Note: the PDK is modified. The flow below ran on ASAP7 with modified .lib files, in which the cells' delays, pin capacitances and power were randomly rescaled. The results are therefore not those of the original ASAP7. The other PDK files (.lef, .gds, wire RC) are unchanged.

## src/rtl/rob_recovery_ctrl_pkg.sv

```systemverilog
// Shared types for ROB mispredict recovery: ROB id / PC types and the recovery FSM state.
package rob_recovery_ctrl_pkg;

  localparam int unsigned ROB_N_ENTRIES = 16;
  localparam int unsigned ROB_ID_WIDTH  = 4;
  localparam int unsigned PC_WIDTH      = 32;

  typedef logic [ROB_ID_WIDTH-1:0] rob_id_t;
  typedef logic [PC_WIDTH-1:0]     pc_t;

  typedef enum logic [1:0] {
    RCV_IDLE     = 2'd0,
    RCV_REDIRECT = 2'd1,
    RCV_DRAIN    = 2'd2
  } rcv_state_t;

endpackage

```

## src/rtl/rob_age_cmp.sv

```systemverilog
// Relative ROB age compare: a is older than or equal to b, measured from the current head.
module rob_age_cmp
  import rob_recovery_ctrl_pkg::*;
#(
  parameter int unsigned ID_WIDTH = ROB_ID_WIDTH
) (
  input  logic [ID_WIDTH-1:0] a_id,
  input  logic [ID_WIDTH-1:0] b_id,
  input  logic [ID_WIDTH-1:0] head_id,
  output logic                a_older_or_eq
);

  logic [ID_WIDTH-1:0] a_age;
  logic [ID_WIDTH-1:0] b_age;

  // Wrapping subtraction turns circular ROB ids into a linear distance from the head.
  always_comb begin
    a_age         = a_id - head_id;
    b_age         = b_id - head_id;
    a_older_or_eq = (a_age <= b_age);
  end

endmodule

```

## src/rtl/rob_recovery_ctrl.sv

```systemverilog
// Mispredict recovery sequencer: tracks the oldest mispredicted branch, then flushes,
// redirects fetch and holds dispatch until the pipeline drains.
module rob_recovery_ctrl
  import rob_recovery_ctrl_pkg::*;
#(
  parameter int unsigned ROB_N_ENTRIES = rob_recovery_ctrl_pkg::ROB_N_ENTRIES,
  parameter int unsigned ROB_ID_WIDTH  = rob_recovery_ctrl_pkg::ROB_ID_WIDTH,
  parameter int unsigned PC_WIDTH      = rob_recovery_ctrl_pkg::PC_WIDTH,
  parameter int unsigned DRAIN_CYCLES  = 2
) (
  input  logic                    clk,
  input  logic                    rst,
  input  logic                    head_valid,
  input  logic [ROB_ID_WIDTH-1:0] head_rob_id,
  input  logic [PC_WIDTH-1:0]     head_pc,
  input  logic                    head_reg_ready,
  input  logic                    head_br_mispredict,
  input  logic                    head_ld_mispredict,
  input  logic                    alu_wb_valid,
  input  logic [ROB_ID_WIDTH-1:0] alu_wb_rob_id,
  input  logic                    alu_wb_br_mispredict,
  input  logic [PC_WIDTH-1:0]     alu_wb_br_target,
  output logic                    flush,
  output logic                    redirect_valid,
  output logic [PC_WIDTH-1:0]     redirect_pc,
  input  logic                    redirect_ready,
  output logic                    dispatch_stall
);

  if (ROB_N_ENTRIES != (1 << ROB_ID_WIDTH)) begin : g_bad_depth
    $error("ROB_N_ENTRIES must equal 2**ROB_ID_WIDTH");
  end
  if (DRAIN_CYCLES < 1 || DRAIN_CYCLES > 15) begin : g_bad_drain
    $error("DRAIN_CYCLES must be in 1..15");
  end

  localparam logic [3:0] DrainInit = 4'(DRAIN_CYCLES - 1);

  rcv_state_t state_q, state_d;

  logic                    trk_valid_q;
  logic [ROB_ID_WIDTH-1:0] trk_id_q;
  logic [PC_WIDTH-1:0]     trk_target_q;
  logic [3:0]              drain_cnt_q;
  logic [PC_WIDTH-1:0]     redir_pc_q;
  logic                    flush_q;

  logic trigger;
  logic wb_older_or_eq;
  logic trk_load;

  rob_age_cmp #(
    .ID_WIDTH (ROB_ID_WIDTH)
  ) u_age_cmp (
    .a_id          (alu_wb_rob_id),
    .b_id          (trk_id_q),
    .head_id       (head_rob_id),
    .a_older_or_eq (wb_older_or_eq)
  );

  always_comb begin
    trigger  = (state_q == RCV_IDLE) & head_valid & head_reg_ready &
               (head_br_mispredict | head_ld_mispredict);
    // Writebacks outside IDLE belong to entries the flush is about to squash.
    trk_load = (state_q == RCV_IDLE) & alu_wb_valid & alu_wb_br_mispredict &
               (~trk_valid_q | wb_older_or_eq);
  end

  always_ff @(posedge clk) begin
    if (rst) begin
      state_q <= RCV_IDLE;
    end else begin
      state_q <= state_d;
    end
  end

  always_comb begin
    state_d = state_q;
    unique case (state_q)
      RCV_IDLE:     if (trigger) state_d = RCV_REDIRECT;
      RCV_REDIRECT: if (redirect_ready) state_d = RCV_DRAIN;
      RCV_DRAIN:    if (drain_cnt_q == 4'd0) state_d = RCV_IDLE;
      default:      state_d = RCV_IDLE;
    endcase
  end

  always_comb begin
    flush          = flush_q;
    redirect_valid = (state_q == RCV_REDIRECT);
    redirect_pc    = redir_pc_q;
    dispatch_stall = (state_q != RCV_IDLE) | trigger;
  end

  always_ff @(posedge clk) begin
    if (rst) begin
      trk_valid_q  <= 1'b0;
      trk_id_q     <= '0;
      trk_target_q <= '0;
      drain_cnt_q  <= 4'd0;
      redir_pc_q   <= '0;
      flush_q      <= 1'b0;
    end else begin
      flush_q <= trigger;
      if (trigger) begin
        // A load replays from its own PC, so it wins over any tracked branch target.
        redir_pc_q <= head_ld_mispredict ? head_pc : trk_target_q;
      end
      if (flush_q) begin
        trk_valid_q <= 1'b0;
      end else if (trk_load) begin
        trk_valid_q  <= 1'b1;
        trk_id_q     <= alu_wb_rob_id;
        trk_target_q <= alu_wb_br_target;
      end
      if ((state_q == RCV_REDIRECT) && redirect_ready) begin
        drain_cnt_q <= DrainInit;
      end else if ((state_q == RCV_DRAIN) && (drain_cnt_q != 4'd0)) begin
        drain_cnt_q <= drain_cnt_q - 4'd1;
      end
    end
  end

  // A branch reaching the head must be the one the tracker is holding.
  a_br_tracked : assert property (@(posedge clk) disable iff (rst)
    (trigger && head_br_mispredict && !head_ld_mispredict) |->
      (trk_valid_q && (trk_id_q == head_rob_id)));

endmodule

```

## config.mk

```make
export PLATFORM = asap7
export DESIGN_NAME = rob_recovery_ctrl
export DESIGN_NICKNAME = d
export VERILOG_FILES = /design/src/rtl/rob_recovery_ctrl_pkg.sv /design/src/rtl/rob_age_cmp.sv /design/src/rtl/rob_recovery_ctrl.sv
export SDC_FILE = /design/constraint.sdc
export NUM_CORES = 1
export LEC_CHECK = 0
export ABC_AREA = 1
export BC_NLDM_LIB_FILES = /design/modified/asap7sc7p5t_AO_RVT_FF_nldm_211120.lib /design/modified/asap7sc7p5t_INVBUF_RVT_FF_nldm_220122.lib /design/modified/asap7sc7p5t_OA_RVT_FF_nldm_211120.lib /design/modified/asap7sc7p5t_SIMPLE_RVT_FF_nldm_211120.lib /design/modified/asap7sc7p5t_SEQ_RVT_FF_nldm_220123.lib
export BUFFER_PORTS_ARGS = -buffer_cell BUFx2_ASAP7_75t_R
export CAP_MARGIN = 0
export CELL_PAD_IN_SITES_DETAIL_PLACEMENT = 1
export CELL_PAD_IN_SITES_GLOBAL_PLACEMENT = 1
export CORE_UTILIZATION = 40
export CORNER = BC
export DETAILED_ROUTE_END_ITERATION = 10
export HOLD_SLACK_MARGIN = 10.0
export PLACE_DENSITY_LB_ADDON = 0.1
export RECOVER_POWER = 50
export REMOVE_ABC_BUFFERS = 1
export SLEW_MARGIN = 20
export SYNTH_ARGS = -nofsm -noshare
export SYNTH_HDL_FRONTEND = slang
export SYNTH_SLANG_ARGS = --single-unit
```

## constraint.sdc

```tcl
# times in ps, capacitances in fF
create_clock -name clk -period 330 [get_ports clk]
set_clock_uncertainty 5 [all_clocks]
set_input_delay 33 -clock clk [delete_from_list [all_inputs] [get_ports clk]]
set_output_delay 33 -clock clk [all_outputs]
set_load 0.5 [all_outputs]
```

## asap7_excerpts/config.mk

```make
# Some lines of asap7/config.mk
# A value set with ?= is a default, which the design's own settings replace.
export DONT_USE_CELLS          = *x1p*_ASAP7* *xp*_ASAP7*
export DONT_USE_CELLS          += SDF* ICG*
export IO_PLACER_H             ?= M4
export IO_PLACER_V             ?= M5
export MIN_ROUTING_LAYER       ?= M2
export MIN_CLK_ROUTING_LAYER   ?= M4
export MAX_ROUTING_LAYER       ?= M7
```

## asap7_excerpts/tech.lef

```lef
# Some lines of asap7/lef/asap7_tech_1x_201209.lef
LAYER M1
  TYPE ROUTING ;
  DIRECTION VERTICAL ;
  PITCH 0.036 ;
  WIDTH 0.018 ;
END M1
LAYER M2
  TYPE ROUTING ;
  DIRECTION HORIZONTAL ;
  WIDTH 0.018 ;
  PITCH 0.045 0.036 ;
END M2
LAYER M3
  TYPE ROUTING ;
  DIRECTION VERTICAL ;
  PITCH 0.036 ;
  WIDTH 0.018 ;
END M3
LAYER M4
  TYPE ROUTING ;
  DIRECTION HORIZONTAL ;
  PITCH 0.048 ;
  WIDTH 0.024 ;
END M4
LAYER M5
  TYPE ROUTING ;
  DIRECTION VERTICAL ;
  PITCH 0.048 ;
  WIDTH 0.024 ;
END M5
LAYER M6
  TYPE ROUTING ;
  DIRECTION HORIZONTAL ;
  PITCH 0.064 ;
  WIDTH 0.032 ;
END M6
LAYER M7
  TYPE ROUTING ;
  DIRECTION VERTICAL ;
  PITCH 0.064 ;
  WIDTH 0.032 ;
  TYPE ROUTING ;
  DIRECTION VERTICAL ;
END M7
# Some lines of asap7/lef/asap7sc7p5t_28_R_1x_220121a.lef
SITE asap7sc7p5t
  CLASS CORE ;
  SIZE 0.054 BY 0.270 ;
END asap7sc7p5t
```

## asap7_excerpts/setRC.tcl

```tcl
# Some lines of asap7/setRC.tcl
# kohm/um and fF/um, for estimates until the routed wires are extracted.
set_layer_rc -layer M2 -resistance 4.62311E-02 -capacitance 1.84542E-01
set_layer_rc -layer M3 -resistance 3.63251E-02 -capacitance 1.53955E-01
set_layer_rc -layer M4 -resistance 2.03083E-02 -capacitance 1.89434E-01
set_layer_rc -layer M5 -resistance 1.93005E-02 -capacitance 1.71593E-01
set_layer_rc -layer M6 -resistance 1.18619E-02 -capacitance 1.76146E-01
set_layer_rc -layer M7 -resistance 1.25311E-02 -capacitance 1.47030E-01
set_wire_rc -signal -resistance 3.23151E-02 -capacitance 1.73323E-01
set_wire_rc -clock -resistance 5.13971E-02 -capacitance 1.44549E-01
```

## asap7_excerpts/modified/cells.lib

```liberty
/* modified .lib (not the original values) */
/* Excerpt of the modified library that the flow read. It holds, for a selection of cell families,
   the type with the most instances after synthesis of run 1. Some cells of the worst setup path
   after synthesis of run 1 are included. Delay tables are given for some arcs of that path, cut to
   the rows and columns near its slews and loads. Of an arc's conditions, only those that set its
   delay on the path are kept. Further tables are examples, with their first few index points only.
   All files have the units and conditions of the first. Other cells, attributes and tables are
   omitted. */
/* /design/modified/asap7sc7p5t_AO_RVT_FF_nldm_211120.lib (modified) */
library (asap7sc7p5t_AO_RVT_FF_nldm_211120) {
  delay_model : table_lookup;
  capacitive_load_unit (1,ff);
  leakage_power_unit : "1pW";
  time_unit : "1ps";
  voltage_unit : "1V";
  nom_voltage : 0.77;
  lu_table_template (delay_template_7x7_x1) {
    variable_1 : input_net_transition;
    variable_2 : total_output_net_capacitance;
  }
  cell (AO21x1_ASAP7_75t_R) {
    area : 0.08748;
    leakage_power () {
      value : 162.39;
    }
    pin (Y) {
      direction : output;
      function : "(A1 * A2) + (B)";
      timing () {
        related_pin : "A1";
        timing_sense : positive_unate;
        timing_type : combinational;
        cell_rise (delay_template_7x7_x1) {
          index_1 ("5, 10");
          index_2 ("0.72, 1.44, 2.88");
          values ( \
            "17.1046, 20.2601, 25.912", \
            "18.3226, 21.4831, 27.1275" \
          );
        }
      }
    }
    pin (A1) {
      direction : input;
      capacitance : 0.558007;
      rise_capacitance : 0.558007;
      fall_capacitance : 0.550437;
    }
    pin (A2) {
      direction : input;
      capacitance : 0.570756;
      rise_capacitance : 0.570756;
      fall_capacitance : 0.570601;
    }
    pin (B) {
      direction : input;
      capacitance : 0.571017;
      rise_capacitance : 0.564136;
      fall_capacitance : 0.571017;
    }
  }
}
/* /design/modified/asap7sc7p5t_INVBUF_RVT_FF_nldm_220122.lib (modified) */
library (asap7sc7p5t_INVBUF_RVT_FF_nldm_211120) {
  lu_table_template (delay_template_7x7_x1) {
    variable_1 : input_net_transition;
    variable_2 : total_output_net_capacitance;
  }
  power_lut_template (power_template_7x7_x1) {
    variable_1 : input_transition_time;
    variable_2 : total_output_net_capacitance;
  }
  cell (BUFx2_ASAP7_75t_R) {
    area : 0.0729;
    leakage_power () {
      value : 159.171;
    }
    pin (Y) {
      direction : output;
      function : "A";
    }
    pin (A) {
      direction : input;
      capacitance : 0.536649;
      rise_capacitance : 0.536649;
      fall_capacitance : 0.536337;
    }
  }
  cell (BUFx4_ASAP7_75t_R) {
    area : 0.10206;
    pin (Y) {
      direction : output;
      function : "A";
      timing () {
        related_pin : "A";
        timing_sense : positive_unate;
        timing_type : combinational;
        cell_rise (delay_template_7x7_x1) {
          index_1 ("20, 40");
          index_2 ("11.52, 23.04, 46.08");
          values ( \
            "42.8252, 54.5033, 76.9262", \
            "50.4029, 62.0741, 84.426" \
          );
        }
      }
    }
    pin (A) {
      direction : input;
      capacitance : 0.541228;
      rise_capacitance : 0.541228;
      fall_capacitance : 0.540785;
    }
  }
  cell (INVx1_ASAP7_75t_R) {
    area : 0.04374;
    leakage_power () {
      value : 45.0104;
    }
    pin (Y) {
      direction : output;
      function : "!A";
      timing () {
        related_pin : "A";
        timing_sense : negative_unate;
        timing_type : combinational;
        cell_rise (delay_template_7x7_x1) {
          index_1 ("10, 20, 40");
          index_2 ("1.44, 2.88, 5.76, 11.52");
          values ( \
            "12.3691, 17.7494, 28.4648, 49.73", \
            "16.292, 22.6648, 33.3858, 54.5835", \
            "21.6945, 30.2314, 43.1581, 64.6918" \
          );
        }
      }
      internal_power () {
        related_pin : "A";
        rise_power (power_template_7x7_x1) {
          index_1 ("5, 10");
          index_2 ("0.72, 1.44");
          values ( \
            "0.216998, 0.223488", \
            "0.208932, 0.212838" \
          );
        }
      }
    }
    pin (A) {
      direction : input;
      capacitance : 0.752088;
      rise_capacitance : 0.752046;
      fall_capacitance : 0.752088;
    }
  }
}
/* /design/modified/asap7sc7p5t_OA_RVT_FF_nldm_211120.lib (modified) */
library (asap7sc7p5t_OA_RVT_FF_nldm_211120) {
  lu_table_template (delay_template_7x7_x1) {
    variable_1 : input_net_transition;
    variable_2 : total_output_net_capacitance;
  }
  cell (OA21x2_ASAP7_75t_R) {
    area : 0.10206;
    leakage_power () {
      value : 157.463;
    }
    pin (Y) {
      direction : output;
      function : "(A1 * B) + (A2 * B)";
      timing () {
        related_pin : "A1";
        timing_sense : positive_unate;
        timing_type : combinational;
        cell_rise (delay_template_7x7_x1) {
          index_1 ("5, 10");
          index_2 ("1.44, 2.88");
          values ( \
            "20.6719, 24.0166", \
            "22.6035, 25.949" \
          );
        }
      }
    }
    pin (A1) {
      direction : input;
      capacitance : 0.742028;
      rise_capacitance : 0.732144;
      fall_capacitance : 0.742028;
    }
    pin (A2) {
      direction : input;
      capacitance : 0.778188;
      rise_capacitance : 0.778188;
      fall_capacitance : 0.778105;
    }
    pin (B) {
      direction : input;
      capacitance : 0.763585;
      rise_capacitance : 0.763585;
      fall_capacitance : 0.755102;
    }
  }
}
/* /design/modified/asap7sc7p5t_SIMPLE_RVT_FF_nldm_211120.lib (modified) */
library (asap7sc7p5t_SIMPLE_RVT_FF_nldm_250407) {
  lu_table_template (delay_template_7x7) {
    variable_1 : input_net_transition;
    variable_2 : total_output_net_capacitance;
  }
  power_lut_template (power_template_7x7) {
    variable_1 : input_transition_time;
    variable_2 : total_output_net_capacitance;
  }
  cell (AND2x2_ASAP7_75t_R) {
    area : 0.08748;
    cell_leakage_power : 202.885;
    leakage_power () {
      value : 202.885;
    }
    pin (Y) {
      direction : output;
      function : "(A * B)";
      timing () {
        related_pin : "A";
        timing_sense : positive_unate;
        timing_type : combinational;
        cell_rise (delay_template_7x7) {
          index_1 ("5, 10");
          index_2 ("1.44, 2.88");
          values ( \
            "20.9635, 24.5531", \
            "22.3628, 25.9489" \
          );
        }
      }
    }
    pin (A) {
      direction : input;
      capacitance : 0.52594;
      rise_capacitance : 0.52594;
      fall_capacitance : 0.515439;
    }
    pin (B) {
      direction : input;
      capacitance : 0.53662;
      rise_capacitance : 0.535809;
      fall_capacitance : 0.53662;
    }
  }
  cell (FAx1_ASAP7_75t_R) {
    area : 0.20412;
    cell_leakage_power : 184.696;
    leakage_power () {
      value : 184.696;
    }
    pin (CON) {
      direction : output;
      function : "(!A * !B) + (!A * !CI) + (!B * !CI)";
      timing () {
        related_pin : "B";
        timing_sense : negative_unate;
        timing_type : combinational;
        when : "(A * !CI)";
        cell_fall (delay_template_7x7) {
          index_1 ("10, 20, 40");
          index_2 ("0.72, 1.44");
          values ( \
            "14.9214, 18.289", \
            "18.1094, 21.5044", \
            "22.6701, 27.0619" \
          );
        }
      }
    }
    pin (SN) {
      direction : output;
      function : "(A * B * !CI) + (A * !B * CI) + (!A * B * CI) + (!A * !B * !CI)";
    }
    pin (A) {
      direction : input;
      capacitance : 1.63462;
      rise_capacitance : 1.63462;
      fall_capacitance : 1.63312;
    }
    pin (B) {
      direction : input;
      capacitance : 1.79358;
      rise_capacitance : 1.79097;
      fall_capacitance : 1.79358;
    }
    pin (CI) {
      direction : input;
      capacitance : 1.32103;
      rise_capacitance : 1.31923;
      fall_capacitance : 1.32103;
    }
  }
  cell (NAND2x1_ASAP7_75t_R) {
    area : 0.08748;
    cell_leakage_power : 172.334;
    leakage_power () {
      value : 172.334;
    }
    pin (Y) {
      direction : output;
      function : "(!A) + (!B)";
      timing () {
        related_pin : "A";
        timing_sense : negative_unate;
        timing_type : combinational;
        cell_rise (delay_template_7x7) {
          index_1 ("5, 10, 20");
          index_2 ("0.72, 1.44, 2.88");
          values ( \
            "7.057, 8.87905, 12.4209", \
            "8.54852, 10.3815, 13.9474", \
            "11.1878, 13.3687, 17.0752" \
          );
        }
      }
    }
    pin (A) {
      direction : input;
      capacitance : 0.895553;
      rise_capacitance : 0.895553;
      fall_capacitance : 0.867607;
    }
    pin (B) {
      direction : input;
      capacitance : 0.896856;
      rise_capacitance : 0.89552;
      fall_capacitance : 0.896856;
    }
  }
  cell (NOR2x1_ASAP7_75t_R) {
    area : 0.08748;
    cell_leakage_power : 103.214;
    leakage_power () {
      value : 103.214;
    }
    pin (Y) {
      direction : output;
      function : "(!A * !B)";
      timing () {
        related_pin : "A";
        timing_sense : negative_unate;
        timing_type : combinational;
        cell_fall (delay_template_7x7) {
          index_1 ("5, 10");
          index_2 ("1.44, 2.88, 5.76");
          values ( \
            "7.35076, 10.2433, 15.9163", \
            "8.63234, 11.5421, 17.239" \
          );
        }
      }
      internal_power () {
        related_pin : "B";
        rise_power (power_template_7x7) {
          index_1 ("5, 10");
          index_2 ("0.72, 1.44, 2.88");
          values ( \
            "0.606088, 0.620095, 0.63136", \
            "0.590515, 0.602131, 0.617439" \
          );
        }
      }
    }
    pin (A) {
      direction : input;
      capacitance : 0.99139;
      rise_capacitance : 0.958003;
      fall_capacitance : 0.99139;
    }
    pin (B) {
      direction : input;
      capacitance : 1.00481;
      rise_capacitance : 1.00481;
      fall_capacitance : 1.00303;
    }
  }
  cell (NOR3x1_ASAP7_75t_R) {
    area : 0.16038;
    pin (Y) {
      direction : output;
      function : "(!A * !B * !C)";
      timing () {
        related_pin : "A";
        timing_sense : negative_unate;
        timing_type : combinational;
        cell_fall (delay_template_7x7) {
          index_1 ("20, 40");
          index_2 ("1.44, 2.88");
          values ( \
            "10.4959, 13.9544", \
            "13.2891, 17.7773" \
          );
        }
      }
    }
    pin (A) {
      direction : input;
      capacitance : 1.30606;
      rise_capacitance : 1.30606;
      fall_capacitance : 1.30177;
    }
    pin (B) {
      direction : input;
      capacitance : 1.27081;
      rise_capacitance : 1.22597;
      fall_capacitance : 1.27081;
    }
    pin (C) {
      direction : input;
      capacitance : 1.23505;
      rise_capacitance : 1.18534;
      fall_capacitance : 1.23505;
    }
  }
  cell (OR5x1_ASAP7_75t_R) {
    area : 0.11664;
    cell_leakage_power : 132.499;
    leakage_power () {
      value : 132.499;
    }
    pin (Y) {
      direction : output;
      function : "(A) + (B) + (C) + (D) + (E)";
      timing () {
        related_pin : "A";
        timing_sense : positive_unate;
        timing_type : combinational;
        cell_rise (delay_template_7x7) {
          index_1 ("5, 10, 20");
          index_2 ("0.72, 1.44, 2.88");
          values ( \
            "9.97256, 11.7543, 14.9877", \
            "11.2362, 13.0178, 16.2589", \
            "13.3266, 15.1272, 18.3813" \
          );
        }
      }
    }
    pin (A) {
      direction : input;
      capacitance : 0.686481;
      rise_capacitance : 0.686481;
      fall_capacitance : 0.684178;
    }
    pin (B) {
      direction : input;
      capacitance : 0.632198;
      rise_capacitance : 0.618412;
      fall_capacitance : 0.632198;
    }
    pin (C) {
      direction : input;
      capacitance : 0.629774;
      rise_capacitance : 0.615318;
      fall_capacitance : 0.629774;
    }
    pin (D) {
      direction : input;
      capacitance : 0.630265;
      rise_capacitance : 0.614686;
      fall_capacitance : 0.630265;
    }
    pin (E) {
      direction : input;
      capacitance : 0.679595;
      rise_capacitance : 0.663024;
      fall_capacitance : 0.679595;
    }
  }
  cell (XOR2x2_ASAP7_75t_R) {
    area : 0.16038;
    cell_leakage_power : 304.4;
    leakage_power () {
      value : 304.4;
    }
    pin (Y) {
      direction : output;
      function : "(A * !B) + (!A * B)";
      timing () {
        related_pin : "A";
        timing_sense : non_unate;
        timing_type : combinational;
        cell_rise (delay_template_7x7) {
          index_1 ("5, 10");
          index_2 ("1.44, 2.88, 5.76");
          values ( \
            "29.5733, 32.8831, 38.5173", \
            "31.4519, 34.7669, 40.4" \
          );
        }
      }
    }
    pin (A) {
      direction : input;
      capacitance : 1.07549;
      rise_capacitance : 0.992217;
      fall_capacitance : 1.07549;
    }
    pin (B) {
      direction : input;
      capacitance : 1.16828;
      rise_capacitance : 1.16828;
      fall_capacitance : 1.16122;
    }
  }
}
/* /design/modified/asap7sc7p5t_SEQ_RVT_FF_nldm_220123.lib (modified) */
library (asap7sc7p5t_SEQ_RVT_FF_nldm_220123) {
  lu_table_template (delay_template_7x7) {
    variable_1 : input_net_transition;
    variable_2 : total_output_net_capacitance;
  }
  power_lut_template (passive_power_template_7x1) {
    variable_1 : input_transition_time;
  }
  cell (DFFHQNx1_ASAP7_75t_R) {
    area : 0.2916;
    leakage_power () {
      value : 210.977;
    }
    pin (QN) {
      direction : output;
      function : "IQN";
      timing () {
        related_pin : "CLK";
        timing_sense : non_unate;
        timing_type : rising_edge;
        cell_fall (delay_template_7x7) {
          index_1 ("5, 10, 20");
          index_2 ("0.72, 1.44");
          values ( \
            "37.0541, 41.1574", \
            "38.8079, 42.9147", \
            "41.9301, 46.0381" \
          );
        }
      }
    }
    pin (CLK) {
      direction : input;
      capacitance : 0.615972;
      rise_capacitance : 0.61059;
      fall_capacitance : 0.615972;
      internal_power () {
        when : "(!D * !QN)";
        fall_power (passive_power_template_7x1) {
          index_1 ("5, 10, 20");
          values ( \
            "0.802932, 0.796451, 0.790682" \
          );
        }
      }
    }
    pin (D) {
      direction : input;
      capacitance : 0.733193;
      rise_capacitance : 0.733193;
      fall_capacitance : 0.730722;
    }
    ff (IQN,IQNN) {
      clocked_on : "CLK";
      next_state : "!D";
    }
  }
}
```

Results with the modified .lib:
; ---- Word level (Yosys, flattened, before mapping)
; Index checks and enable logic that the tools add are counted.
[classes]
n_reduce_logical = 11
muxes = 7
bitwise_logic = 11
n_lt_le_gt_ge = 1
n_eq_ne = 5
add_sub_neg = 3
[op_table]
columns = cell, count
row1 = $mux W32, 1
row2 = $sub A4 B4 Y4, 2
row3 = $and A1 B1 Y1, 6
row4 = $mux W2, 3
row5 = $pmux W2 S3, 1
row6 = $le A4 B4 Y1, 1
row7 = $logic_not A4 Y1, 1
row8 = $ne A2 B2 Y1 const B, 2
row9 = $reduce_bool A2 Y1, 2
row10 = $reduce_bool A4 Y1, 1
row11 = $reduce_or A2 Y1, 2
row12 = $sub A4 B1 Y4 const B, 1
row13 = $or A1 B1 Y1, 3
row14 = $reduce_and A3 Y1, 1
row15 = $eq A2 B1 Y1 const B, 1
row16 = $eq A2 B2 Y1 const B, 1
row17 = $logic_and A1 B1 Y1, 2
row18 = $logic_not A2 Y1, 1
row19 = $mux W1, 2
row20 = $ne A2 B1 Y1 const B, 1
row21 = $not A1 Y1, 2
row22 = $reduce_and A2 Y1, 1
[word_totals]
register_bits = 76
output_inout_bits = 35
in_bits = 81

; ---- Longest topological paths before layout
; Gate-level depths: netlist of run 1.
[depth]
ltp_word = 6
mapped_depth = 17
mapped_depth_nobuf = 16

; ---- Hierarchy
; From an unflattened synthesis of run 1, not the netlist that was laid out.
[hier_totals]
hier_cells = 572
hier_area_um2 = 72.915
[modules_own_cells]
columns = mod, instances, cells_each, area_per_inst_um2
row1 = rob_recovery_ctrl, 1, 502, 64.852
row2 = rob_age_cmp, 1, 70, 8.063

; ---- Worst setup path after synthesis of run 1
; No wires, ideal clock.
[synth_path]
path_type = reg2reg
startpoint = register trk_id_q[1]
endpoint = register trk_id_q[0]
required_ps = 307.4
arrival_ps = 268.1
n_path_buf = 1
setup_slack_ps = 39.3
path_stages_with_launch = 12
synth_period_minus_slack_ps = 290.7
setup_time_ps = 17.6
path_cell_list = DFFHQNx1 -> INVx1 -> FAx1 -> FAx1 -> INVx1 -> NOR2x1 -> NOR2x1 -> NOR2x1 -> NOR2x2 -> BUFx4 -> NOR3x1 -> NOR3x2
[synth_via]
elab_chain_cells = 5
[synth_rtl]
columns = element, line
row1 = "start, declared", rob_recovery_ctrl.sv:42  ; logic [ROB_ID_WIDTH-1:0] trk_id_q;
row2 = "start signal, assigned", rob_recovery_ctrl.sv:112  ; trk_id_q <= alu_wb_rob_id;
row3 = $sub A4 B4 Y4, rob_age_cmp.sv:19  ; b_age = b_id - head_id;
row4 = $le A4 B4 Y1, rob_age_cmp.sv:20  ; a_older_or_eq = (a_age <= b_age);
row5 = $or A1 B1 Y1, rob_recovery_ctrl.sv:66  ; (~trk_valid_q | wb_older_or_eq);
row6 = $and A1 B1 Y1, rob_recovery_ctrl.sv:65  ; trk_load = (state_q == RCV_IDLE) & alu_wb_valid & alu_wb_br_mispredict &
row7 = $reduce_and A2 Y1 (no source line), --
; No other way between the ends.
; A chain may end at the register's enable or synchronous reset.

; ---- Worst setup path in the final report of run 1
[layout_path]
startpoint = register trk_id_q[1]
endpoint = register trk_target_q[13]
[layout_via]
elab_chain_cells = 5
[layout_rtl]
columns = element, line
row1 = $sub A4 B4 Y4, rob_age_cmp.sv:19
row2 = $le A4 B4 Y1, rob_age_cmp.sv:20
row3 = $or A1 B1 Y1, rob_recovery_ctrl.sv:66
row4 = $and A1 B1 Y1, rob_recovery_ctrl.sv:65
row5 = $reduce_and A2 Y1 (no source line), --
row6 = "end signal, assigned", rob_recovery_ctrl.sv:113  ; trk_target_q <= alu_wb_br_target;
row7 = "end, declared", rob_recovery_ctrl.sv:43  ; logic [PC_WIDTH-1:0] trk_target_q;
; No other way between the ends.

; ---- Use of the excerpt's cells after synthesis of run 1
[synth_cell_usage]
columns = cell, count, area_um2
row1 = INVx1, 86, 3.762
row2 = DFFHQNx1, 76, 22.162
row3 = NOR2x1, 57, 4.986
row4 = NOR3x1, 42, 6.736
row5 = AO21x1, 35, 3.062
row6 = OA21x2, 34, 3.470
row7 = NAND2x1, 17, 1.487
row8 = BUFx2, 16, 1.166
row9 = FAx1, 4, 0.816
row10 = BUFx4, 3, 0.306
row11 = AND2x2, 3, 0.262
row12 = XOR2x2, 1, 0.160
row13 = OR5x1, 1, 0.117
row14 = types not in the excerpt (18), 123, 20.864
row15 = all cells, 498, 69.357

; ---- Cell delays on the worst setup path before layout of run 1
; No wires, ideal clock.
[synth_path_start]
path_type = reg2reg
launch_clk_at_ps = 0.0
[synth_arcs]
columns = cell, arc, edges, input_slew_ps, load_fF, cell_delay_ps
row1 = DFFHQNx1, CLK to QN, rise to fall, 0.0, 0.75, 35.5
row2 = INVx1, A to Y, fall to rise, 15.0, 3.65, 23.1
row3 = FAx1, B to CON, rise to fall, 34.6, 1.32, 24.9
row4 = FAx1, CI to CON, fall to rise, 30.4, 1.90, 30.2
row5 = FAx1, CON to SN, rise to fall, 44.7, 0.75, 15.9
row6 = INVx1, A to Y, fall to rise, 27.6, 1.90, 20.7
row7 = NOR2x1, B to Y, rise to fall, 25.6, 0.99, 8.8
row8 = NOR2x1, A to Y, fall to rise, 15.0, 0.96, 8.1
row9 = NOR2x1, A to Y, rise to fall, 8.7, 2.02, 9.5
row10 = NOR2x2, B to Y, fall to rise, 12.3, 11.49, 18.1
row11 = BUFx4, A to Y, rise to rise, 31.8, 13.06, 48.9
row12 = NOR3x1, A to Y, rise to fall, 36.2, 2.58, 16.2
row13 = NOR3x2, B to Y, fall to rise, 19.6, 0.73, 8.4
[synth_capture]
arrival_ps = 268.1
required_ps = 307.4
setup_slack_ps = 39.3

Results with the modified .lib:
==> results of run 1 <==
## cell usage in the layout, fill, tap and decap left out, types with 4 or more instances in the layout
cell	instances
BUFx4	10
AO21x1	35
NOR2x2	32
OA21x2	34
NAND2x1	17
BUFx2	255
DFFHQNx1	76
NOR2x1	57
BUFx3	10
INVx1	87
NOR3x1	42
FAx1	4
AOI21x1	33
NOR3x2	30
BUFx6f	6
## cells by family after synthesis
family,after synthesis,synth area share [%]
AO/OA/AOI/OAI,104,15.30
flip-flops,76,31.95
adder cells (fa/ha/maj),4,1.177
XOR/XNOR,1,0.2312
AND/OR/NAND/NOR,191,40.57
buffers and inverters,122,10.76
## flip-flops by register name, summed over array words and instances, names as in the netlist
register      count
drain_cnt_q       4
flush             1
trk_id_q          4
redirect_pc      32
state_q           2
trk_target_q     32
trk_valid_q       1
## stage by stage
stage                     area [sq um]  TNS, ps
after floorplan                  65.90    -2068
after global placement           78.89        0
after detailed placement         78.89        0
after CTS                        91.20        0
after global routing             92.10        0
final                            92.10        0
## worst max-delay path, cell delays in order (launching register included)
cell	delay, ps
DFFHQNx1	44
INVx1	25
FAx1	28
FAx1	50
INVx1	22
NAND2x1	9
NAND2x1	10
NOR2x1	9
NOR2x2	11
BUFx10	31
NOR3x1	12
BUFx2	29
NOR3x2	8
## area by class of cell
class	count	area, sq um	share of cell area (%)
multi-input combinational	300	39.73	43.14
clock inverter	1	0.07290	0.07915
clock buffer	15	2.610	2.834
tap	96	2.799	3.039
inverter	90	3.995	4.338
sequential	76	22.16	24.06
timing repair buffer	272	20.73	22.51
## worst max-delay path by stage
stage,from,end,slack (ps),cells past startpoint
6_report,trk_id_q[1]$_SDFFE_PP0P_,trk_target_q[13]$_SDFFE_PP0P_,9,12
4_1_cts,trk_id_q[1]$_SDFFE_PP0P_,trk_target_q[15]$_SDFFE_PP0P_,9,13
2_1_floorplan,state_q[0]$_SDFFE_PP0P_,trk_id_q[3]$_SDFFE_PP0P_,-58,7
5_1_grt,trk_id_q[1]$_SDFFE_PP0P_,trk_target_q[30]$_SDFFE_PP0P_,0.4,12
3_3_place_gp,alu_wb_rob_id[0],trk_target_q[16]$_SDFFE_PP0P_,17,18
3_5_place_dp,alu_wb_rob_id[0],trk_target_q[13]$_SDFFE_PP0P_,11,18
## metal layers
layer / part of all wire [%] / track usage (%) / up-vias
M1: - / - / 2029
M4: 6.8 / 2.967 / 71
M3: 51 / 17.82 / 177
M2: 38 / 16.17 / 2572
M6: 0 / 0 / 0
M5: 3.7 / 2.424 / 0
M7: 0 / 0 / -
## repair_timing
item                       in CTS  in global routing
setup buffers                   0                  2
setup endpoints to repair       0                 13
gates resized for setup         0                  3
hold endpoints to repair       76                  8
hold buffers                  132                  8
## power groups by stage
stage | registers, mW | clock network, mW | logic (mW)
after floorplan | 0.451 | 0 | 0.194
after global placement | 0.453 | 0 | 0.277
after detailed placement | 0.453 | 0 | 0.279
after CTS | 0.438 | 0.477 | 0.326
after global routing | 0.440 | 0.490 | 0.347
final | 0.438 | 0.473 | 0.331
==> results by group, run 1 <==
Synth
  – Synth Register Bits: 76
  – Synth top area share: 31.95%
  – Synth top area cells: DFFHQNx1 32%, NOR3x2 13%, NOR3x1 9.7%
  – Count leader, synth: INVx1
  – Synth cell types: 31
  – Post-synth top flop: DFFHQNx1
  – Post-synthesis sequential area ratio: 31.95%
  – Post-synthesis area per instance: 0.1393 sq um
  – YS warnings: 1
  – Synthesized area: 69.36 sq um
  – Async SR Flop Fraction: 0%
  – Synth cell count leaders: 86 x INVx1, 76 x DFFHQNx1, 57 x NOR2x1
  – Post-Syn Instances: around 500
  – Largest area contributor in the netlist: DFFHQNx1

Timing
  – Hold Fails Final Rpt: 0
  – WHS: 13.24 ps
  – Final setup fails: 0
  – Rel. slew slack: 23.90%
  – Setup WS post-layout: 9.237 ps
  – Max Slew Vio Count: 0
  – Min Tclk post-route: between 300 and 400 ps
  – Worst slew pin tran: 243.5 ps
  – Fmax: 3118 MHz
  – RSZ-0062 raised after global routing: no
  – Tcrit/Tclk final: 97.20%

Route
  – Routed wire length on M4: 100 um
  – DRT M2 WL: 562 um
  – Drt first pass iters: 2
  – DRC viols: 0
  – Routed Antenna Nets: 0
  – WL final: roughly 1500 um
  – Routed len/inst: 1.728 um
  – Vias/cell: approximately 5.7
  – Wire length on M3: 752 um
  – Routed via count: 4849
  – DRT iter0 DRCs: 67

Clock tree
  – CTS tree: built
  – Htree depth: 3
  – Clock buffer depth: 2
  – Clk Latency, worst-skew pair: 72 ps
  – Root buffer selected by CTS: BUFx4
  – CTS Sinks: between 70 and 80
  – Clock slew at reported path FFs: 29 ps
  – Num CTS Buffers: 9

Cells and area
  – Area Growth Syn to Fin: 32.79%
  – Layout Nets: 834
  – Share of cells above drive strength 1: 52.39%
  – Fillers: roughly 1.2k
  – Final core area utilization: a little over half
  – Antenna cells: 0
  – Post-route insts no fill: 850

Hold path
  – HP Class: in -> reg
  – Hold Startpoint: head_pc[23]
  – Hold-critical path endpoint: redirect_pc[23]$_SDFFE_PP0P_
  – Hold Crit Depth: 4

Die
  – Die width: 15.17 um
  – Die Area: between 200 and 250 sq um
  – Initial Utilization: 40.78%
  – Num ports: between 100 and 150
  – Core area: ~170 sq um
  – Die height: 15.17 um
  – Num rows: 48

Worst setup path
  – Reg2reg path depth: 12
  – Crit Reg-Reg Endpoint: trk_target_q[13]$_SDFFE_PP0P_
  – R2R Setup Slk: around 9.2 ps
  – Crit path required time: a little under 400 ps
  – Critical Path Fanout Max: 17
  – RR Startpoint: trk_id_q[1]$_SDFFE_PP0P_
  – Critical path endpoint category: flip-flop
  – Critical Path Start Type: flip-flop
  – WP data arrival: 378 ps
  – Crit path kind: reg -> reg

Power and ir drop
  – Clk pwr share: 38.1%
  – Power Density: approximately 13000 nW/um^2
  – Pwr Total: 1.242 mW
  – Comb pwr share: 26.7%
  – P_sw: approximately 0.31 mW
  – Worst vdd ir: 4.401 mV
  – Reg power frac: 35.3%
  – Leak pwr: between 90 and 100 nW
  – Net Sw Frac: 25.26%
  – Pint: 0.9284 mW

Place
  – Port Buffers: 115
  – Dpl hpwl: 1024 um
  – Post-Place Worst Slack: 11.29 ps
  – DP Cell Count: about 700
  – GPL Wtd Cong: ~0.52

Global routing
  – Gr usage total: 8.145%
  – Number of global-route vias before repair: approximately 5.2k
  – Grt ovf: 0
  – Largest net degree at the start of global routing: 45
  – First-pass GRT wire length: 2391 um

Run
  – Max_cap viols: 0

Status
  – Status: completed
Power figures use the tool's default switching activity.
==> run 2: changes to the inputs <==
CORE_UTILIZATION = 44   (was 40)
MAX_ROUTING_LAYER = M5   (was default)
Results with the modified .lib:
==> results by group, run 2 (same netlist as run 1, synthesis figures left out) <==
Cells and area
  – Share of cells above drive strength 1: 52.34% (about the same)
  – Fillers: 1155 (-5.5%)
  – Most frequent cells in the layout: 247 x BUFx2, 86 x INVx1, 76 x DFFHQNx1
  – Layout Nets: 830 (-0.48%)
  – Most common cell after layout, fill and taps aside: BUFx2
  – Antenna cells: 0 (unchanged)
  – Area Growth Syn to Fin: 30.36%

Worst setup path
  – Critical Path Start Type: flip-flop
  – Worst Setup SP: trk_id_q[0]$_SDFFE_PP0P_
  – Crit path kind: reg -> reg
  – CP most frequent cell: NAND2x1
  – RR Startpoint: trk_id_q[0]$_SDFFE_PP0P_
  – Critical path endpoint category: flip-flop
  – CP peak stage delay: 57 ps (+7 ps)
  – Crit path required time: 386 ps (about the same)
  – Critical Path, Cell by Cell: NAND2x1 > FAx1 > FAx1 > INVx1 > NAND2x1 > NAND2x1 > NOR2x1 > NOR2x2 > BUFx10 > NOR3x1 > BUFx2 > NOR3x2
  – Slowest stage cell, crit path: DFFHQNx1
  – WP data arrival: 369 ps (-9 ps)
  – Critical Path Fanout Max: 21 (+4)

Global routing
  – Largest net degree at the start of global routing: 36 (-20%)
  – Grt ovf: 0 (unchanged)
  – Gr usage total: 11.18% (+3.0 points)
  – First-pass GRT wire length: 2358 um (-1.4%)
  – Number of global-route vias before repair: 5321 (+1.6%)

Timing
  – Worst slew pin tran: 109.5 ps (-134.0 ps)
  – WHS: 13.17 ps (-0.06940 ps)
  – Final setup fails: 0 (unchanged)
  – RSZ-0062 raised after global routing: no
  – Fmax: 3193 MHz (+2.4%)
  – Tcrit/Tclk final: 94.90% (-2.3 points)
  – Max Slew Vio Count: 0 (unchanged)
  – Hold Fails Final Rpt: 0 (unchanged)
  – Rel. slew slack: 65.79% (+42 points)
  – Min Tclk post-route: 313.2 ps (-7.607 ps)

Route
  – WL final: 1394 um (-5.1%)
  – Drt first pass iters: 3 (+1)
  – DRT iter0 DRCs: 86 (+28%)
  – Routed Antenna Nets: 0 (unchanged)
  – Vias/cell: 5.780 (+1.3%)
  – DRC viols: 0 (unchanged)
  – Routed len/inst: 1.658 um (-4.1%)
  – Routed via count: 4861 (+0.25%)

Power and ir drop
  – Leak pwr: 92.73 nW (-2.8%)
  – Comb pwr share: 31.9% (+5.2 points)
  – Pint: 0.7142 mW (-23%)
  – Power Density: 11370 nW/um^2 (-16%)
  – Pwr Total: 1.028 mW (-17%)
  – Reg power frac: 42.6% (+7.3 points)
  – P_sw: 0.3134 mW (-0.13%)
  – Worst vdd ir: 3.002 mV (-32%)
  – Net Sw Frac: 30.49% (+5.2 points)
  – Clk pwr share: 25.5% (-13 points)

Place
  – GPL Wtd Cong: 0.5608 (+8.7%)
  – Port Buffers: 115 (unchanged)
  – Dpl hpwl: 986.7 um (-3.7%)

Clock tree
  – Root buffer selected by CTS: BUFx4
  – Num CTS Buffers: 9 (unchanged)
  – Clk Latency, worst-skew pair: 71 ps (about the same)
  – Clock slew at reported path FFs: 29 ps (about the same)
  – Htree depth: 3 (unchanged)
  – CTS tree: built
  – CTS Sinks: 76 (unchanged)
  – Clock buffer depth: 2 (unchanged)

Hold path
  – Hold Startpoint: alu_wb_br_target[28]
  – HP Class: in -> reg

Die
  – Initial Utilization: 44.57% (+3.8 points)
  – Core area: 155.6 sq um (-8.5%)
  – Die width: 14.56 um (-4.0%)
  – Die height: 14.56 um (-4.0%)
  – Die Area: 211.8 sq um (-7.9%)
  – Num ports: 116 (unchanged)
  – Num rows: 46 (-4.2%)

Status
  – Status: completed

Run
  – Max_cap viols: 0 (unchanged)
-- run 2: cell types whose count changed in the layout (fill, tap and decap cells not counted), moves of 2 or more --
| cell | change |
|---|---|
| INVx3 | +4 |
| BUFx24 | -3 |
| BUFx2 | -8 |
| BUFx6f | +2 |
-- run 2: routing by layer --
layer,GRT usage (%),share of wire (%),routed length [um],vias up
M1,-,-,-,2018
M5,3.524,5.2,73,0
M6,-,0,0,0
M3,18.14,51,709,175
M7,-,0,0,-
M4,2.066,6.1,85,85
M2,17.96,38,527,2583
-- run 2: what timing repair did --
action                                 in CTS  in global routing
resized for setup                           0                  3
setup buffers                               0                  2
setup endpoints to repair                   0                 11
endpoints found under the hold margin      75                  7
hold buffers                              126                  7
-- run 2: area by class of cell --
cell class                      count  area [sq um]  area share [%]
Clock buffer                        9        0.9185           1.016
Clock inverter                      6        0.4520          0.4999
Inverter                           90         4.010           4.435
Multi-Input combinational cell    300         39.75           43.96
Sequential cell                    76         22.16           24.51
Tap cell                           92         2.683           2.967
Timing Repair Buffer              268         20.44           22.61
-- run 2: worst paths after layout --
check	cells past startpoint	endpoint	slack [ps]
worst max-delay path	12	trk_target_q[21]$_SDFFE_PP0P_	17
worst min register to register	3	trk_target_q[0]$_SDFFE_PP0P_	51
worst min-delay path	5	trk_target_q[28]$_SDFFE_PP0P_	13
worst max register to register	12	trk_target_q[21]$_SDFFE_PP0P_	17
-- run 2: power groups by stage --
| stage | logic (mW) | registers [mW] | clock network (mW) |
|---|---|---|---|
| 6_report | 0.328 | 0.438 | 0.262 |
| 4_1_cts | 0.325 | 0.438 | 0.268 |
| 3_5_place_dp | 0.281 | 0.453 | 0 |
| 5_1_grt | 0.343 | 0.440 | 0.278 |
| 3_3_place_gp | 0.278 | 0.452 | 0 |
| 2_1_floorplan | 0.194 | 0.451 | 0 |
-- run 2: through the flow --
stage / setup TNS [ps] / std cells / util, % / cell area (sq um) / setup WS [ps]
floorplan: -2068 / 466 / - / 65.90 / -58.07
global placement: 0 / 691 / 50.83 / 79.10 / 21.47
detailed placement: 0 / 691 / 50.83 / 79.10 / 14.35
CTS: 0 / 832 / 57.62 / 89.65 / 1.403
global route: 0 / 841 / 58.11 / 90.41 / 0.3789
finish: 0 / 841 / 58.11 / 90.41 / 16.84
-- run 2: critical path, delay by kind of cell, from the launching register on --
| family | cells | cell delay, ps |
|---|---|---|
| adder cells (fa/ha/maj) | 2 | 70 |
| flip-flops | 1 | 57 |
| buffers and inverters | 3 | 89 |
| AND/OR/NAND/NOR | 7 | 73 |
==> run 3: changes to the inputs <==
GPL_TIMING_DRIVEN = 0   (was default)
REMOVE_ABC_BUFFERS = default   (was 1)
Results with the modified .lib:
==> results by group, run 3 (same netlist as run 1, synthesis figures left out) <==
Route
  – Routed via count: 5076 (+4.4%)
  – DRC viols: 0 (unchanged)
  – DRT M2 WL: 597 um (+13%)
  – Drt first pass iters: 4 (+1)
  – Wire length on M3: 787 um (+11%)
  – Routed Antenna Nets: 0 (unchanged)
  – Vias/cell: 5.814 (+0.60%)
  – DRT iter0 DRCs: 87 (+1.2%)
  – Routed wire length on M4: 91 um (+7.1%)
  – WL final: 1541 um (+11%)
  – Routed len/inst: 1.765 um (+6.5%)

Power and ir drop
  – Clk pwr share: 33.8% (+8.3 points)
  – Reg power frac: 37.0% (-5.6 points)
  – Pwr Total: 1.184 mW (+15%)
  – Leak pwr: 97.59 nW (+5.2%)
  – Comb pwr share: 29.2% (-2.7 points)
  – P_sw: 0.3170 mW (+1.2%)
  – Worst vdd ir: 3.815 mV (+27%)
  – Power Density: 12610 nW/um^2 (+11%)
  – Pint: 0.8665 mW (+21%)
  – Net Sw Frac: 26.78% (-3.7 points)

Timing
  – Tcrit/Tclk final: 95.86% (+0.96 points)
  – Fmax: 3161 MHz (-1.0%)
  – Rel. slew slack: 61.76% (-4.0 points)
  – Min Tclk post-route: 316.3 ps (+3.182 ps)
  – Max Slew Vio Count: 0 (unchanged)
  – Worst slew pin tran: 122.4 ps (+12.91 ps)
  – Final setup fails: 0 (unchanged)
  – WHS: 13.93 ps (+0.7608 ps)
  – Hold Fails Final Rpt: 0 (unchanged)

Die
  – Die Area: 211.8 sq um (unchanged)
  – Num ports: 116 (unchanged)
  – Core area: 155.6 sq um (unchanged)
  – Initial Utilization: 44.57% (unchanged)
  – Die height: 14.56 um (unchanged)
  – Num rows: 46 (unchanged)
  – Die width: 14.56 um (unchanged)

Global routing
  – Grt ovf: 0 (unchanged)
  – First-pass GRT wire length: 2470 um (+4.7%)
  – Largest net degree at the start of global routing: 20 (-44%)
  – Gr usage total: 11.92% (+0.74 points)
  – Number of global-route vias before repair: 5197 (-2.3%)

Clock tree
  – CTS tree: built
  – Clk Latency, worst-skew pair: 72 ps (about the same)
  – Clock slew at reported path FFs: 29 ps (about the same)
  – Clock buffer depth: 2 (unchanged)
  – CTS Sinks: 76 (unchanged)
  – Htree depth: 3 (unchanged)
  – Num CTS Buffers: 9 (unchanged)
  – Root buffer selected by CTS: BUFx4

Place
  – GPL Wtd Cong: 0.5758 (+2.7%)
  – Dpl hpwl: 1082 um (+9.6%)
  – Placed instance area: 80.35 sq um (+1.6%)
  – Port Buffers: 114 (-0.87%)

Worst setup path
  – RR Startpoint: trk_id_q[0]$_SDFFE_PP0P_
  – R2R Setup Slk: 14 ps (-3 ps)
  – Worst Setup SP: trk_id_q[0]$_SDFFE_PP0P_
  – WP data arrival: 380 ps (+11 ps)
  – Reg2reg path depth: 12 (unchanged)
  – Worst Setup EP: trk_id_q[2]$_SDFFE_PP0P_
  – Crit Reg-Reg Endpoint: trk_id_q[2]$_SDFFE_PP0P_
  – Crit path required time: 394 ps (+8 ps)
  – Critical Path Start Type: flip-flop
  – Crit path kind: reg -> reg
  – Critical path endpoint category: flip-flop
  – Critical Path Fanout Max: 10 (-52%)

Status
  – Status: completed

Cells and area
  – Most frequent cells in the layout: 277 x BUFx2, 86 x INVx1, 76 x DFFHQNx1
  – Most common cell after layout, fill and taps aside: BUFx2
  – Final instance area: 93.88 sq um (+3.8%)
  – Antenna cells: 0 (unchanged)
  – Final core area utilization: 60.34% (+2.2 points)
  – Share of cells above drive strength 1: 54.16% (+1.8 points)
  – Layout Nets: 861 (+3.7%)
  – Fillers: 1186 (+2.7%)
  – Area Growth Syn to Fin: 35.36%

Synth
  – Syn Nets: roughly 600

Hold path
  – HP Class: in -> reg

Run
  – Max_cap viols: 0 (unchanged)
## run 3: cell types whose count changed in the layout (fill, tap and decap cells not counted), sizes merged
cell / previous run / this run
INV: 96 / 93
BUF: 277 / 312
## run 3: metal layers
layer	up-vias	GRT usage (%)	part of all wire, %
M5	0	3.171	4.2
M3	197	19.36	51
M1	2082	-	-
M4	73	2.723	5.9
M7	-	-	0
M2	2724	19.16	39
M6	0	-	0
## run 3: layout make-up
| class | count | area (sq um) | area share, % |
|---|---|---|---|
| plain buffers | 31 | 3.426 | 3.650 |
| clock buffers | 13 | 2.027 | 2.159 |
| clock inverters | 3 | 0.2187 | 0.2330 |
| inverters | 90 | 4.010 | 4.271 |
| multi-input cells | 300 | 39.73 | 42.32 |
| flip-flops and latches | 76 | 22.16 | 23.61 |
| well taps | 92 | 2.683 | 2.858 |
| repair buffers | 268 | 19.62 | 20.90 |
## run 3: per-stage QoR
| step | TNS (ps) | cells | worst slack (ps) |
|---|---|---|---|
| after floorplan | 0 | 498 | 39.26 |
| after detailed placement | -80.34 | 704 | -4.059 |
| final | 0 | 873 | 13.66 |
| after global placement | 0 | 704 | 1.625 |
| after global routing | -1.248 | 873 | -1.248 |
| after CTS | 0 | 851 | 11.67 |
## run 3: worst min path at each step
stage | from | end | slack, ps | cells after the start
detailed placement | trk_target_q[3]$_SDFFE_PP0P_ | trk_target_q[3]$_SDFFE_PP0P_ | 50 | 3
floorplan | alu_wb_br_target[0] | trk_target_q[0]$_SDFFE_PP0P_ | 32 | 2
finish | alu_wb_br_target[6] | trk_target_q[6]$_SDFFE_PP0P_ | 14 | 5
global route | head_pc[8] | redirect_pc[8]$_SDFFE_PP0P_ | 9 | 4
CTS | alu_wb_br_target[18] | trk_target_q[18]$_SDFFE_PP0P_ | 10 | 5
global placement | trk_target_q[2]$_SDFFE_PP0P_ | trk_target_q[2]$_SDFFE_PP0P_ | 49 | 3
## run 3: power by group through the flow
stage / Clock (mW) / Sequential, mW / Combinational (mW)
4_1_cts: 0.404 / 0.438 / 0.336
2_1_floorplan: 0 / 0.451 / 0.223
6_report: 0.400 / 0.438 / 0.346
3_3_place_gp: 0 / 0.452 / 0.286
5_1_grt: 0.416 / 0.440 / 0.360
3_5_place_dp: 0 / 0.453 / 0.290
## run 3: what timing repair did
item,4_1_cts,5_1_grt
endpoints found under the setup margin,1,28
hold buffers,132,16
resized for setup,0,4
hold endpoints to repair,76,16
setup buffers,0,6
pin swaps,0,2
## run 3: critical path, stage by stage (launching register included)
cell	delay [ps]
DFFHQNx1	59
NAND2x1	17
FAx1	22
FAx1	48
INVx1	21
NAND2x1	8
NAND2x1	10
NOR2x1	9
NOR2x2	21
NOR2x2	26
BUFx12f	34
NOR2x2	12
NOR3x2	7
